`config.mk`:
```
export PLATFORM = asap7
export DESIGN_NAME = stack_ctrl
export DESIGN_NICKNAME = d
export VERILOG_FILES = /design/src/rtl/stack_ctrl.sv
export SDC_FILE = /design/constraint.sdc
export NUM_CORES = 1
export LEC_CHECK = 0
export BUFFER_PORTS_ARGS = -buffer_cell BUFx2_ASAP7_75t_R
export CAP_MARGIN = 20
export CORE_MARGIN = 2
export CORE_UTILIZATION = 50
export CORNER = BC
export CTS_CLUSTER_SIZE = 40
export DETAILED_ROUTE_END_ITERATION = 10
export HOLD_SLACK_MARGIN = 8.0
export PLACE_DENSITY = 0.87
export SLEW_MARGIN = 20
export SYNTH_ARGS = -nofsm -noshare
export SYNTH_HDL_FRONTEND = slang
export SYNTH_SLANG_ARGS = --single-unit
```
`constraint.sdc`:
```
# times in ps, capacitances in fF
create_clock -name clk -period 495 [get_ports clk]
set_input_delay 49.5 -clock clk [delete_from_list [all_inputs] [get_ports clk]]
set_output_delay 49.5 -clock clk [all_outputs]
set_load 1 [all_outputs]
```
`src/rtl/stack_ctrl.sv`:
```
// Byte-wide hardware stack controller: turns push/pop/sp_load commands into
// single memory transactions and keeps the stack pointer and overflow status.
module stack_ctrl #(
    parameter logic [10:0] SP_INIT  = 11'h7FF,
    parameter logic [10:0] SP_LIMIT = 11'h700
) (
    input  logic        clk,
    input  logic        reset_,
    input  logic        push,
    input  logic        pop,
    input  logic [7:0]  data_in,
    output logic        ready,
    output logic [7:0]  pop_data,
    output logic        pop_valid,
    input  logic        sp_load,
    input  logic [10:0] sp_load_val,
    output logic        mem_req,
    output logic        mem_we,
    output logic [10:0] mem_addr,
    output logic [7:0]  mem_wdata,
    input  logic        mem_ack,
    input  logic [7:0]  mem_rdata,
    output logic [10:0] SP,
    output logic        ST_OVF,
    output logic        ST_OVF_en,
    output logic        SP_MSB10,
    output logic        SP_MSB9,
    output logic        SP_MSB8,
    output logic        SP_MSB_en
);

    typedef enum logic {IDLE = 1'b0, ACCESS = 1'b1} state_t;

    state_t      state, state_nxt;
    logic [10:0] sp_q, sp_nxt;
    logic        op_push;
    logic        do_load, do_push, do_pop, do_rej, done;

    always_ff @(posedge clk or negedge reset_) begin
        if (!reset_) state <= IDLE;
        else         state <= state_nxt;
    end

    // Command decode; requests arriving outside IDLE are simply not looked at.
    always_comb begin
        state_nxt = state;
        do_load   = 1'b0;
        do_push   = 1'b0;
        do_pop    = 1'b0;
        do_rej    = 1'b0;
        done      = 1'b0;
        case (state)
            IDLE: begin
                if (sp_load) begin
                    do_load = 1'b1;
                end else if (push) begin
                    if (sp_q >= SP_LIMIT) begin
                        do_push   = 1'b1;
                        state_nxt = ACCESS;
                    end else begin
                        do_rej = 1'b1;
                    end
                end else if (pop) begin
                    if (sp_q < SP_INIT) begin
                        do_pop    = 1'b1;
                        state_nxt = ACCESS;
                    end else begin
                        do_rej = 1'b1;
                    end
                end
            end
            ACCESS: begin
                if (mem_ack) begin
                    done      = 1'b1;
                    state_nxt = IDLE;
                end
            end
            default: state_nxt = IDLE;
        endcase
    end

    always_comb begin
        sp_nxt = sp_q;
        if (do_load)   sp_nxt = sp_load_val;
        else if (done) sp_nxt = op_push ? sp_q - 11'd1 : sp_q + 11'd1;
    end

    // Status strobes default low so each event produces a single-cycle pulse.
    always_ff @(posedge clk or negedge reset_) begin
        if (!reset_) begin
            sp_q      <= SP_INIT;
            op_push   <= 1'b0;
            mem_we    <= 1'b0;
            mem_addr  <= '0;
            mem_wdata <= '0;
            pop_data  <= '0;
            pop_valid <= 1'b0;
            ST_OVF    <= 1'b0;
            ST_OVF_en <= 1'b0;
            SP_MSB_en <= 1'b0;
        end else begin
            pop_valid <= 1'b0;
            ST_OVF    <= 1'b0;
            ST_OVF_en <= 1'b0;
            SP_MSB_en <= (sp_nxt[10:8] != sp_q[10:8]);
            sp_q      <= sp_nxt;
            if (do_push) begin
                op_push   <= 1'b1;
                mem_we    <= 1'b1;
                mem_addr  <= sp_q;
                mem_wdata <= data_in;
            end
            if (do_pop) begin
                op_push  <= 1'b0;
                mem_we   <= 1'b0;
                mem_addr <= sp_q + 11'd1;
            end
            if (do_rej) begin
                ST_OVF    <= 1'b1;
                ST_OVF_en <= 1'b1;
            end
            if (done) begin
                mem_we    <= 1'b0;
                ST_OVF_en <= 1'b1;
                if (!op_push) begin
                    pop_data  <= mem_rdata;
                    pop_valid <= 1'b1;
                end
            end
        end
    end

    // Derived from state so a reset mid-transaction drops the request at once.
    assign mem_req  = (state == ACCESS);
    assign ready    = (state == IDLE);
    assign SP       = sp_q;
    assign SP_MSB10 = sp_q[10];
    assign SP_MSB9  = sp_q[9];
    assign SP_MSB8  = sp_q[8];

endmodule

```
**Word-level counts from Yosys, hierarchy flattened**

Index checks and enable logic that the tools add are counted.

- Equal/unequal tests: 1
- Magnitude comparators: 2
- Bitwise gates (word level): 2
- Add/subtract/negate cells: 2
- Reduce and logical (&&, ||, !) cells: 4
- Mux-type cells: 35

Operator list:

| operator | count |
|---|---|
| $mux 11 | 5 |
| $mux 1 | 29 |
| $add 11x1->11 const B | 1 |
| $ge 11x11->1 const B | 1 |
| $lt 11x11->1 const B | 1 |
| $sub 11x1->11 const B | 1 |
| $reduce_bool 2->1 | 2 |
| $ne 3x3->1 | 1 |
| $reduce_bool 3->1 | 1 |
| $not 1->1 | 2 |
| $pmux 1 s2 | 1 |
| $reduce_and 2->1 | 1 |

- Input port bits: 33
- Word-level logic and storage cells: 58
- Register bits: 45
- Output and inout bits: 48

**Longest topological paths before layout**

Gate-level depths: netlist of run 1.

- Depth after elaboration: 8
- Gate-level depth with buffers: 8
- Gate-level depth less buffers: 5

**Worst setup path after synthesis of run 1**

OpenSTA, ideal clock, no wires.

- Path kind: register -> register
- Start: register sp_q[3] (netlist: SP[3])
- End: register mem_addr[5]
- Library setup time: 14.8 ps
- Data arrival time: 217.4 ps
- Data required time: 480.2 ps
- Period minus slack after synthesis: 232.2 ps
- Stages on the path, launching flop included: 7
- Setup slack: 262.8 ps
- Path buffers: 1
- Path through: DFFASRHQNx1 OR5x2 OR5x1 NAND2x1 BUFx6f OA21x2 OA222x2

- Cells in the longest elaborated chain, start to end: 7
- Elaborated cells on any way between the ends: 14
- Those cells by class: add/sub (1); order compare (2); mux (10); reduce/logical (1)

RTL lines:

| item | line | RTL |
|---|---|---|
| start, declared | 35 | `logic [10:0] sp_q, sp_nxt;` |
| start signal, assigned | 106 | `sp_q <= sp_nxt;` |
| $lt 11x11->1 | 64 | `if (sp_q < SP_INIT) begin` |
| $mux 1 | 64 |  |
| $mux 1 | 63 | `end else if (pop) begin` |
| $mux 1 | 56 | `end else if (push) begin` |
| $mux 1 | 54 | `if (sp_load) begin` |
| $mux 1 | 52 | `case (state)` |
| $mux 11 / $reduce_bool 2->1 (equally long branches) | - |  |
| end signal, assigned | 110 | `mem_addr <= sp_q;` |
| end signal, assigned | 116 | `mem_addr <= sp_q + 11'd1;` |
| end, declared | 19 | `output logic [10:0] mem_addr,` |

Several ways; a longest one is shown, not always the timed one.
A chain may end at the register's enable or synchronous reset.

**Final worst setup path of run 1**

- Start: register sp_q[0] (netlist: SP[0])
- End: register mem_addr[7]

The elaborated chain is that of the path after synthesis.

==> flow_summary.json, run 1 <==
{
  "max_slew_margin": 0.492,
  "result_of_the_run": "finished clean",
  "tritoncts.num_buffers": 5,
  "seq_area_frac_synth": 0.445,
  "timing.fmax_mhz": 3570,
  "power.share.sequential": 0.427,
  "mostFrequentLayoutCells": "BUFx2, INVx1, DFFASRHQNx1, TIEHIx1, AO21x1",
  "cts_tree": "built",
  "synthFlopType": "DFFASRHQNx1",
  "synth.distinct_cells": 36,
  "clock_path_buffers": 2,
  "grt_start_max_net_pins": 46,
  "critical-path-top-delay-family": "simple AND/OR/NAND/NOR gates",
  "number_of_top_level_pins": 81,
  "placement_rows": 31,
  "postSynthAreaPerCell_um2": 0.137,
  "power_frac_clock": 0.129,
  "drv_cap": 0,
  "cp-end-kind": "register",
  "cp_num_cells": 5,
  "worstPathCellList": "OR5x2 > OR5x1 > NAND2x1 > AND2x2 > AO221x2",
  "leakage_nw": 22.8,
  "insertion_delay_ps": 41,
  "multi_input_area_um2": 17.4,
  "worstReg2RegStart": "SP[0]",
  "die_h_um": 12.8,
  "critical_path.reg2reg.endpoint": "mem_addr[7]",
  "timing.final.hold_violations": 0,
  "critPathMaxFanout": 13,
  "wl_m2_um": 283,
  "netlist_area_um2": 38.3,
  "io_buffer_count": 80,
  "hpwl_um": 740,
  "worst_path_max_delay_cell": "DFFASRHQNx1",
  "synth-warning-count": 1,
  "wl_per_cell_um": 2.04,
  "worst_clock_skew_ps": 4.83,
  "internal-power_mw": 0.364,
  "post_dp_cell_area_um2": 46.3,
  "minimum_period_implied_by_the_final_worst_setup_slack_ps": 280,
  "finalCritPeriodShare": 0.566,
  "crit_path_start": "SP[0]",
  "worstPathRequired_ps": 524,
  "area.growth.synth_to_final_pct": 22.7,
  "cts_post_setup_buffers_inserted": 0,
  "detail_route.wirelength_um": 928,
  "max_slew.worst_pin.slew_ps": 163,
  "layout.cell_area.non_filler_um2": 47.0,
  "cts_sink_count": 45,
  "final.fill_count": 438,
  "drtAntennaViolNets": 0,
  "cts_root_buffer": "BUFx2",
  "antenna_cells_inserted": 0,
  "pwr_density_cell_mw_per_mm2": 11900,
  "power.ir.vdd_worst_uv": 2490,
  "crit_path_end": "mem_addr[7]",
  "setup_viol": 0,
  "grt_pass1_wl_mm": 1.44,
  "detailroute.wirelength.m4_um": 141,
  "dieWidth_um": 12.8,
  "net_sw_power_mw": 0.197,
  "synth_seq_cells": 45,
  "worst-path-buf-inv": 0,
  "clk_pin_slew_ps": 30,
  "synthCells": 279,
  "drt_first_iter_violations": 164,
  "via_density": 6.67,
  "gr_usage_total": 0.0673,
  "effective_utilization_at_floorplan": 0.527,
  "path_class": "register to register",
  "max_stage_delay_ps": 77,
  "post_cts_resize_count": 0,
  "core-area_um2": 72.8,
  "rsz0062_at_grt": "false",
  "finalWeightedCongestion": 0.562,
  "cp-start-kind": "register",
  "hold_ws_ps": 17.2,
  "cts.hold.buffers_added": 0,
  "wp_data_arrival_ps": 309,
  "power_switching_share": 0.350,
  "routed-wl-m3_um": 443,
  "timing.final.max_slew_violations": 0,
  "drive_gt1_frac": 0.372,
  "share_comb_of_total_power": 0.444,
  "ctsHtreeMaxLevel": 2,
  "overall_die_area_um2": 163,
  "detail_route.drc_violations": 0,
  "final_net_count": 425,
  "synthArstFlopShare": 1.00,
  "layout.cells.most_common": "BUFx2",
  "ff_latch_area_um2": 17.1,
  "regToRegSetupSlack_ps": 215,
  "r2r_cells": 5,
  "setup_total_negative_slack_ps": 0,
  "grt_overflow": 0,
  "detailedRoute.firstPassIterationCount": 4,
  "first_global_vias": 2827,
  "hp-class": "input pin to register",
  "route.vias.total": 3028
}
cells by family after synthesis:
group	synth area share
simple gates	0.181
compound gates	0.209
xor+xnor	0.0628
flops	0.445
buf+inv	0.101
other cells	0.00114
synthesized netlist by cell type (2+ instances only):
cell / n / area share
INVx1: 53 / 0.060
OR5x1: 3 / 0.0091
OAI21x1: 2 / 0.0061
OR3x4: 2 / 0.0068
BUFx6f: 3 / 0.011
AO21x1: 35 / 0.080
AO32x1: 6 / 0.018
AND2x2: 13 / 0.030
AND4x1: 4 / 0.011
XNOR2x2: 11 / 0.046
NAND2x1: 10 / 0.023
OR3x1: 9 / 0.021
NOR2x1: 12 / 0.027
BUFx2: 14 / 0.027
OR2x2: 5 / 0.011
AND3x1: 10 / 0.023
XOR2x2: 4 / 0.017
AO221x1: 6 / 0.023
OA21x2: 10 / 0.027
OA222x2: 3 / 0.014
OA211x2: 4 / 0.012
AO222x2: 2 / 0.0091
DFFASRHQNx1: 45 / 0.45
layer usage:
layer  global-route usage  share of wire  vias to the layer above
M5                 0.0260          0.064                        2
M4                 0.0302           0.15                       72
M1                      -              -                     1117
M2                  0.140           0.30                     1553
M6                      0              0                        0
M7                      0              0                        -
M3                  0.134           0.48                      284
area by class of cell:
cell class,instances,share of cell area
multi-input combinational,162,0.369
sequential,45,0.363
timing repair buffer,80,0.124
inverter,53,0.0493
tie,45,0.0419
tap,62,0.0384
clock buffer,6,0.0127
clock inverter,1,0.00155
worst min-delay path by stage:
stage | startpoint | endpoint | slack [ps] | cells past startpoint
2_1_floorplan | reset_ | SP[0] | 24 | 0
3_5_place_dp | mem_addr[10] | mem_addr[10] | 40 | 1
4_1_cts | mem_rdata[1] | pop_data[1] | 17 | 2
5_1_grt | mem_rdata[6] | pop_data[6] | 15 | 2
6_report | mem_rdata[1] | pop_data[1] | 17 | 2
3_3_place_gp | mem_addr[10] | mem_addr[10] | 41 | 1
state kept, by name (all words and copies together), names as in the netlist:
| register | cells |
|---|---|
| ST_OVF_en | 1 |
| mem_we | 1 |
| pop_data | 8 |
| pop_valid | 1 |
| mem_wdata | 8 |
| SP_MSB_en | 1 |
| mem_req | 1 |
| ST_OVF | 1 |
| SP | 11 |
| mem_addr | 11 |
| op_push | 1 |
power by group through the flow:
stage / registers (mW) / clock network, mW / logic [mW]
after floorplan: 0.227 / 0 / 0.185
after detailed placement: 0.243 / 0 / 0.252
after global placement: 0.242 / 0 / 0.249
after CTS: 0.239 / 0.0726 / 0.252
final: 0.240 / 0.0725 / 0.249
after global routing: 0.243 / 0.0769 / 0.263
through the flow:
step,std cells,setup slack (ps),total power [mW],util
6_report,454,215,0.561,0.646
5_1_grt,454,207,0.583,0.646
4_1_cts,454,217,0.564,0.646
3_5_place_dp,447,222,0.495,0.637
3_3_place_gp,447,227,0.491,0.637
2_1_floorplan,323,263,0.412,-
Note: power is estimated with default switching activity, not from simulation.
==> run 2: changes to the inputs <==
--- a/config.mk
+++ b/config.mk
@@ -5,6 +5,7 @@
 export SDC_FILE = /design/constraint.sdc
 export NUM_CORES = 1
 export LEC_CHECK = 0
+export ABC_AREA = 1
 export BUFFER_PORTS_ARGS = -buffer_cell BUFx2_ASAP7_75t_R
 export CAP_MARGIN = 20
 export CORE_MARGIN = 2
==> constraint.sdc (replaced) <==
# times in ps, capacitances in fF
create_clock -name clk -period 259 [get_ports clk]
set_input_delay 25.9 -clock clk [delete_from_list [all_inputs] [get_ports clk]]
set_output_delay 25.9 -clock clk [all_outputs]
set_load 1 [all_outputs]
==> run 2 against run 1 <==
Worst setup slack worse by 190 ps. First-iteration DRC count fell by 55%. Maximum frequency is 20% higher. Utilization up 4.3 points. Cell count grew 16%. Largest power group unchanged.
==> flow_summary.json, run 2 <==
{
  "result_of_the_run": "finished clean",
  "cts_tree": "built",
  "insertion_delay_ps": 42,
  "power_switching_share": 0.386,
  "synth-adder-area-share": 0,
  "route.vias.total": 3307,
  "io_buffer_count": 80,
  "pwr_density_cell_mw_per_mm2": 20300,
  "netlist_top_cells_count": "INVx1, DFFASRHQNx1, AO21x1",
  "synth_top_cell_by_area": "DFFASRHQNx1",
  "post_cts_resize_count": 0,
  "clk_pin_slew_ps": 32,
  "cp-end-kind": "register",
  "internal-power_mw": 0.657,
  "detail_route.drc_violations": 0,
  "layout.cells.most_common": "BUFx2",
  "first_global_vias": 3080,
  "worst_path_max_delay_cell": "DFFASRHQNx1",
  "critPathMaxFanout": 13,
  "final.fill_count": 388,
  "setup_total_negative_slack_ps": 0,
  "overall_die_area_um2": 168,
  "setup_viol": 0,
  "leakage_nw": 25.4,
  "cts_post_setup_buffers_inserted": 0,
  "finalCritPeriodShare": 0.901,
  "synth_compound_area_frac": 0.221,
  "grt_pass1_wl_mm": 1.53,
  "effective_utilization_at_floorplan": 0.525,
  "cp-start-kind": "register",
  "drtAntennaViolNets": 0,
  "grt_start_max_net_pins": 29,
  "r2r_cells": 8,
  "max_slew_margin": 0.663,
  "hold_path_startpoint": "sp_load_val[1]",
  "wl_per_cell_um": 1.84,
  "final_util": 0.689,
  "share_comb_of_total_power": 0.483,
  "yosys-top-cells-area": "DFFASRHQNx1, AO21x1, NOR2x1",
  "detailedRoute.firstPassIterationCount": 4,
  "max_stage_delay_ps": 60,
  "mostFrequentLayoutCells": "BUFx2, INVx1, DFFASRHQNx1, TIEHIx1, AO21x1",
  "synthFlopType": "DFFASRHQNx1",
  "critical_path.reg2reg.endpoint": "mem_addr[2]",
  "synth-warning-count": 1,
  "ctsHtreeMaxLevel": 2,
  "regToRegSetupSlack_ps": 26,
  "core-area_um2": 76.5,
  "timing.fmax_mhz": 4290,
  "worstPathCellList": "NOR2x1 > NAND2x2 > NOR2x2 > NAND2x2 > OAI21x1 > BUFx3 > OR2x2 > AO32x1",
  "wp_data_arrival_ps": 273,
  "holdPathStages": 3,
  "worst_hold_path_endpoint": "SP[1]",
  "max_slew.worst_pin.slew_ps": 108,
  "power.share.sequential": 0.386,
  "post-synth-top-count-cell": "INVx1",
  "postSynthAreaPerCell_um2": 0.136,
  "worst_path_most_repeated_cell": "NAND2x2",
  "wl_m2_um": 325,
  "timing.final.hold_violations": 0,
  "synth_simple_gate_area_share": 0.208,
  "cts_root_buffer": "BUFx2",
  "dominant_combinational_cell_family_by_area_after_synthesis": "compound AO/OA/AOI/OAI gates",
  "path_class": "register to register",
  "synth_seq_cells": 45,
  "synth-xor-area-share": 0.0447,
  "synth.top_cell.area_share": 0.425,
  "clock_path_buffers": 2,
  "die_h_um": 13.0,
  "power.ir.vdd_worst_uv": 4950,
  "multi_input_area_um2": 19.0,
  "power_frac_clock": 0.131,
  "worst_clock_skew_ps": 4.30,
  "antenna_cells_inserted": 0,
  "worstPathRequired_ps": 299,
  "crit_path_start": "SP[2]",
  "drive_gt1_frac": 0.384,
  "netlist_area_um2": 40.2,
  "hpwl_um": 746,
  "hp-class": "input pin to register",
  "gr_usage_total": 0.0696,
  "timing.final.max_slew_violations": 0,
  "routed-wl-m3_um": 454,
  "dieWidth_um": 13.0,
  "number_of_top_level_pins": 81,
  "detail_route.wirelength_um": 965,
  "cts_sink_count": 45,
  "rsz0062_at_grt": "false",
  "via_density": 6.30,
  "synth.distinct_cells": 33,
  "tritoncts.num_buffers": 5,
  "drv_cap": 0,
  "worstReg2RegStart": "SP[2]",
  "drt_first_iter_violations": 73,
  "grt_overflow": 0,
  "finalWeightedCongestion": 0.572,
  "area.growth.synth_to_final_pct": 31.4,
  "ff_latch_area_um2": 17.1,
  "seq_area_frac_synth": 0.425,
  "placement_rows": 32,
  "net_sw_power_mw": 0.413,
  "cts.hold.buffers_added": 36,
  "minimum_period_implied_by_the_final_worst_setup_slack_ps": 233,
  "synthArstFlopShare": 1.00,
  "synthCells": 295,
  "detailroute.wirelength.m4_um": 110,
  "final_net_count": 493
}
-- run 2: cell count changes after synthesis, moves of 6 or more --
cell,before,now
OAI21x1,2,14
XNOR2x2,11,0
NAND2x2,0,6
AO32x1,6,13
BUFx2,14,6
OR3x1,9,1
AND2x2,13,7
OA21x2,10,1
NOR2x1,12,31
-- run 2: final cells by class --
cell class,instances,share of cell area
clock buffers,6,0.0102
clock inverters,2,0.00304
inverters,58,0.0509
multi-input cells,177,0.361
flip-flops and latches,45,0.323
well taps,64,0.0354
tie cells,45,0.0373
repair buffers,128,0.179
-- run 2: power groups by stage --
stage / registers, mW / clock network (mW) / logic (mW)
after global routing: 0.418 / 0.146 / 0.546
after global placement: 0.419 / 0 / 0.500
after CTS: 0.414 / 0.141 / 0.519
after floorplan: 0.410 / 0 / 0.364
final: 0.413 / 0.140 / 0.517
after detailed placement: 0.421 / 0 / 0.505
-- run 2: cells by family after synthesis --
| group | Yosys count |
|---|---|
| and+or+nand+nor | 84 |
| AOI/OAI and AO/OA | 82 |
| buffers and inverters | 72 |
| DFF | 45 |
| xor gates and xnor gates | 11 |
| other | 1 |
-- run 2: critical path, delay by kind of cell (launching register included) --
kind / cells / cell delay, ps
flops: 1 / 60
simple gates: 5 / 96
buf+inv: 1 / 28
compound gates: 2 / 45
-- run 2: per-stage QoR --
| step | hold slack (ps) | std cells | power (mW) | cell area [um2] | setup WS (ps) |
|---|---|---|---|---|---|
| after floorplan | 0.108 | 339 | 0.774 | 42.1 | 44.0 |
| after global placement | 39.2 | 477 | 0.919 | 49.1 | 35.0 |
| after detailed placement | 39.7 | 477 | 0.927 | 49.1 | 30.3 |
| after CTS | 8.48 | 521 | 1.07 | 52.5 | 27.1 |
| after global routing | 8.35 | 525 | 1.11 | 52.8 | 16.8 |
| final | 10.5 | 525 | 1.07 | 52.8 | 25.6 |
-- run 2: how the worst max path moves through the flow --
stage,to,slack (ps),depth (start not counted)
after floorplan,SP_MSB_en,44,9
after global placement,mem_addr[2],35,8
after detailed placement,mem_addr[5],30,8
after CTS,mem_addr[7],27,8
after global routing,mem_addr[6],17,8
final,mem_addr[2],26,8
-- run 2: layer usage --
layer,vias up,share of wire,global-route usage
M7,-,0,0
M6,0,0,0
M5,0,0.077,0.0334
M4,51,0.11,0.0193
M3,268,0.47,0.140
M2,1744,0.34,0.147
M1,1244,-,-
==> run 3: changes to the inputs <==
--- a/config.mk
+++ b/config.mk
@@ -9,12 +9,12 @@
 export BUFFER_PORTS_ARGS = -buffer_cell BUFx2_ASAP7_75t_R
 export CAP_MARGIN = 20
 export CORE_MARGIN = 2
-export CORE_UTILIZATION = 50
+export CORE_UTILIZATION = 40
 export CORNER = BC
 export CTS_CLUSTER_SIZE = 40
 export DETAILED_ROUTE_END_ITERATION = 10
 export HOLD_SLACK_MARGIN = 8.0
-export PLACE_DENSITY = 0.87
+export PLACE_DENSITY = 0.74
 export SLEW_MARGIN = 20
 export SYNTH_ARGS = -nofsm -noshare
 export SYNTH_HDL_FRONTEND = slang
==> run 3 against run 2 <==
Wire length up 4.0%. Via count grew 0.64%. Flip-flop and latch count unchanged. Sequential power hardly changed. First-iteration DRC count up 55%. Critical path type unchanged.
==> flow_summary.json, run 3 (synthesized netlist as in run 2, its figures left out) <==
{
  "critical_path.reg2reg.endpoint": "mem_addr[7]",
  "ctsHtreeMaxLevel": 2,
  "number_of_top_level_pins": 81,
  "first_global_vias": 3080,
  "final_net_count": 489,
  "crit_path_start": "SP[1]",
  "setup_total_negative_slack_ps": 0,
  "drt_first_iter_violations": 113,
  "post_layout_nonfiller_instances": 529,
  "detail_route.wirelength_mm": 1.00,
  "path_class": "register to register",
  "drive_gt1_frac": 0.379,
  "cp-start-kind": "register",
  "leakage_nw": 25.1,
  "post_cts_resize_count": 0,
  "cts_sink_count": 45,
  "antenna_cells_inserted": 0,
  "drv_cap": 0,
  "clock_path_buffers": 2,
  "timing.fmax_mhz": 4140,
  "grt_pass1_wl_mm": 1.60,
  "core-area_um2": 96.6,
  "detailroute.wirelength.m4_um": 119,
  "result_of_the_run": "finished clean",
  "crit_path_end": "mem_addr[7]",
  "cts_tree": "built",
  "finalWeightedCongestion": 0.608,
  "layout.cells.most_common": "BUFx2",
  "placement_rows": 36,
  "rsz0062_at_grt": "false",
  "finalWorstSetupSlack_ps": 17.2,
  "grt_start_max_net_pins": 25,
  "setup_viol": 0,
  "routed-wl-m3_um": 472,
  "via_density": 6.29,
  "effective_utilization_at_floorplan": 0.416,
  "finalCritPeriodShare": 0.934,
  "cp-end-kind": "register",
  "worstPathRequired_ps": 290,
  "minimum_period_implied_by_the_final_worst_setup_slack_ps": 242,
  "net_sw_power_mw": 0.411,
  "timing.final.max_slew_violations": 0,
  "timing.final.hold_violations": 0,
  "number_of_instances_in_the_placed_design": 485,
  "power_switching_share": 0.389,
  "die_h_um": 14.0,
  "power.ir.vdd_worst_uv": 5840,
  "route.vias.total": 3328,
  "gr_usage_total": 0.0623,
  "overall_die_area_um2": 197,
  "wl_m2_um": 341,
  "detail_route.drc_violations": 0,
  "dieWidth_um": 14.0,
  "power_frac_clock": 0.119,
  "grt_overflow": 0,
  "hp-class": "input pin to register",
  "power.share.sequential": 0.391,
  "drtAntennaViolNets": 0,
  "r2r_cells": 8,
  "tritoncts.num_buffers": 5,
  "share_comb_of_total_power": 0.490,
  "mostFrequentLayoutCells": "BUFx2, INVx1, DFFASRHQNx1, TIEHIx1, AO21x1",
  "holdPathStages": 4,
  "regToRegSetupSlack_ps": 17,
  "wl_per_cell_um": 1.90,
  "internal-power_mw": 0.646,
  "max_slew_margin": 0.772,
  "io_buffer_count": 80,
  "area.growth.synth_to_final_pct": 31.0,
  "wp_data_arrival_ps": 273,
  "hpwl_um": 791,
  "worstReg2RegStart": "SP[1]",
  "pre_cts_slack_ps": 21.1,
  "pwr_density_cell_mw_per_mm2": 20100,
  "detailedRoute.firstPassIterationCount": 3,
  "cts_root_buffer": "BUFx2",
  "clk_pin_slew_ps": 31,
  "critPathMaxFanout": 13,
  "worst_clock_skew_ps": 3.89,
  "max_slew.worst_pin.slew_ps": 73.1,
  "insertion_delay_ps": 41
}
## run 3: changes by cell type in the layout (fill, tap and decap cells not counted)
cell	before	now
BUFx2	125	123
BUFx8	1	0
INVx3	2	1
## run 3: cell type report
cell class	instances	area, um2
Clock buffer	7	0.510
Sequential cell	45	17.1
Fill cell	530	44.0
Tap cell	72	2.10
Clock inverter	1	0.0875
Tie cell	45	1.97
Multi-Input combinational cell	177	19.0
Inverter	58	2.68
Timing Repair Buffer	124	9.16
## run 3: repair_timing
item,CTS,global route
setup buffers,0,0
endpoints found under the hold margin,38,0
hold buffers,36,0
## run 3: how the worst min path moves through the flow
| stage | slack (ps) | to | startpoint |
|---|---|---|---|
| 2_1_floorplan | 0.1 | SP[0] | reset_ |
| 3_3_place_gp | 40 | mem_req | mem_ack |
| 5_1_grt | 8 | SP[10] | sp_load_val[10] |
| 4_1_cts | 9 | SP[8] | sp_load_val[8] |
| 6_report | 10 | SP[8] | sp_load_val[8] |
| 3_5_place_dp | 40 | mem_req | mem_ack |
## run 3: through the flow
stage	hold WS, ps	utilization	area (um2)	power (mW)
after floorplan	0.108	-	42.1	0.774
final	9.60	0.545	52.6	1.06
after global placement	40.0	0.511	49.4	0.924
after detailed placement	40.4	0.511	49.4	0.930
after CTS	8.77	0.545	52.6	1.06
after global routing	8.47	0.545	52.6	1.10
## run 3: worst max-delay path, cell delays in order (launching register included)
cell,delay (ps)
DFFASRHQNx1,60
NOR2x2,22
NAND2x2,20
NOR2x2,16
NAND2x2,18
OAI21x1,30
INVx2,27
AO21x1,16
AO32x1,18
## run 3: power by group through the flow
stage	Combinational [mW]	Clock [mW]	Sequential (mW)
floorplan	0.364	0	0.410
global placement	0.505	0	0.419
global route	0.549	0.134	0.418
CTS	0.523	0.127	0.413
finish	0.518	0.126	0.413
detailed placement	0.509	0	0.421
## run 3: routing by layer
metal | share of wire | global-route usage
M2 | 0.34 | 0.138
M3 | 0.47 | 0.121
M6 | 0 | 0
M4 | 0.12 | 0.0181
M5 | 0.070 | 0.0272
M7 | 0 | 0
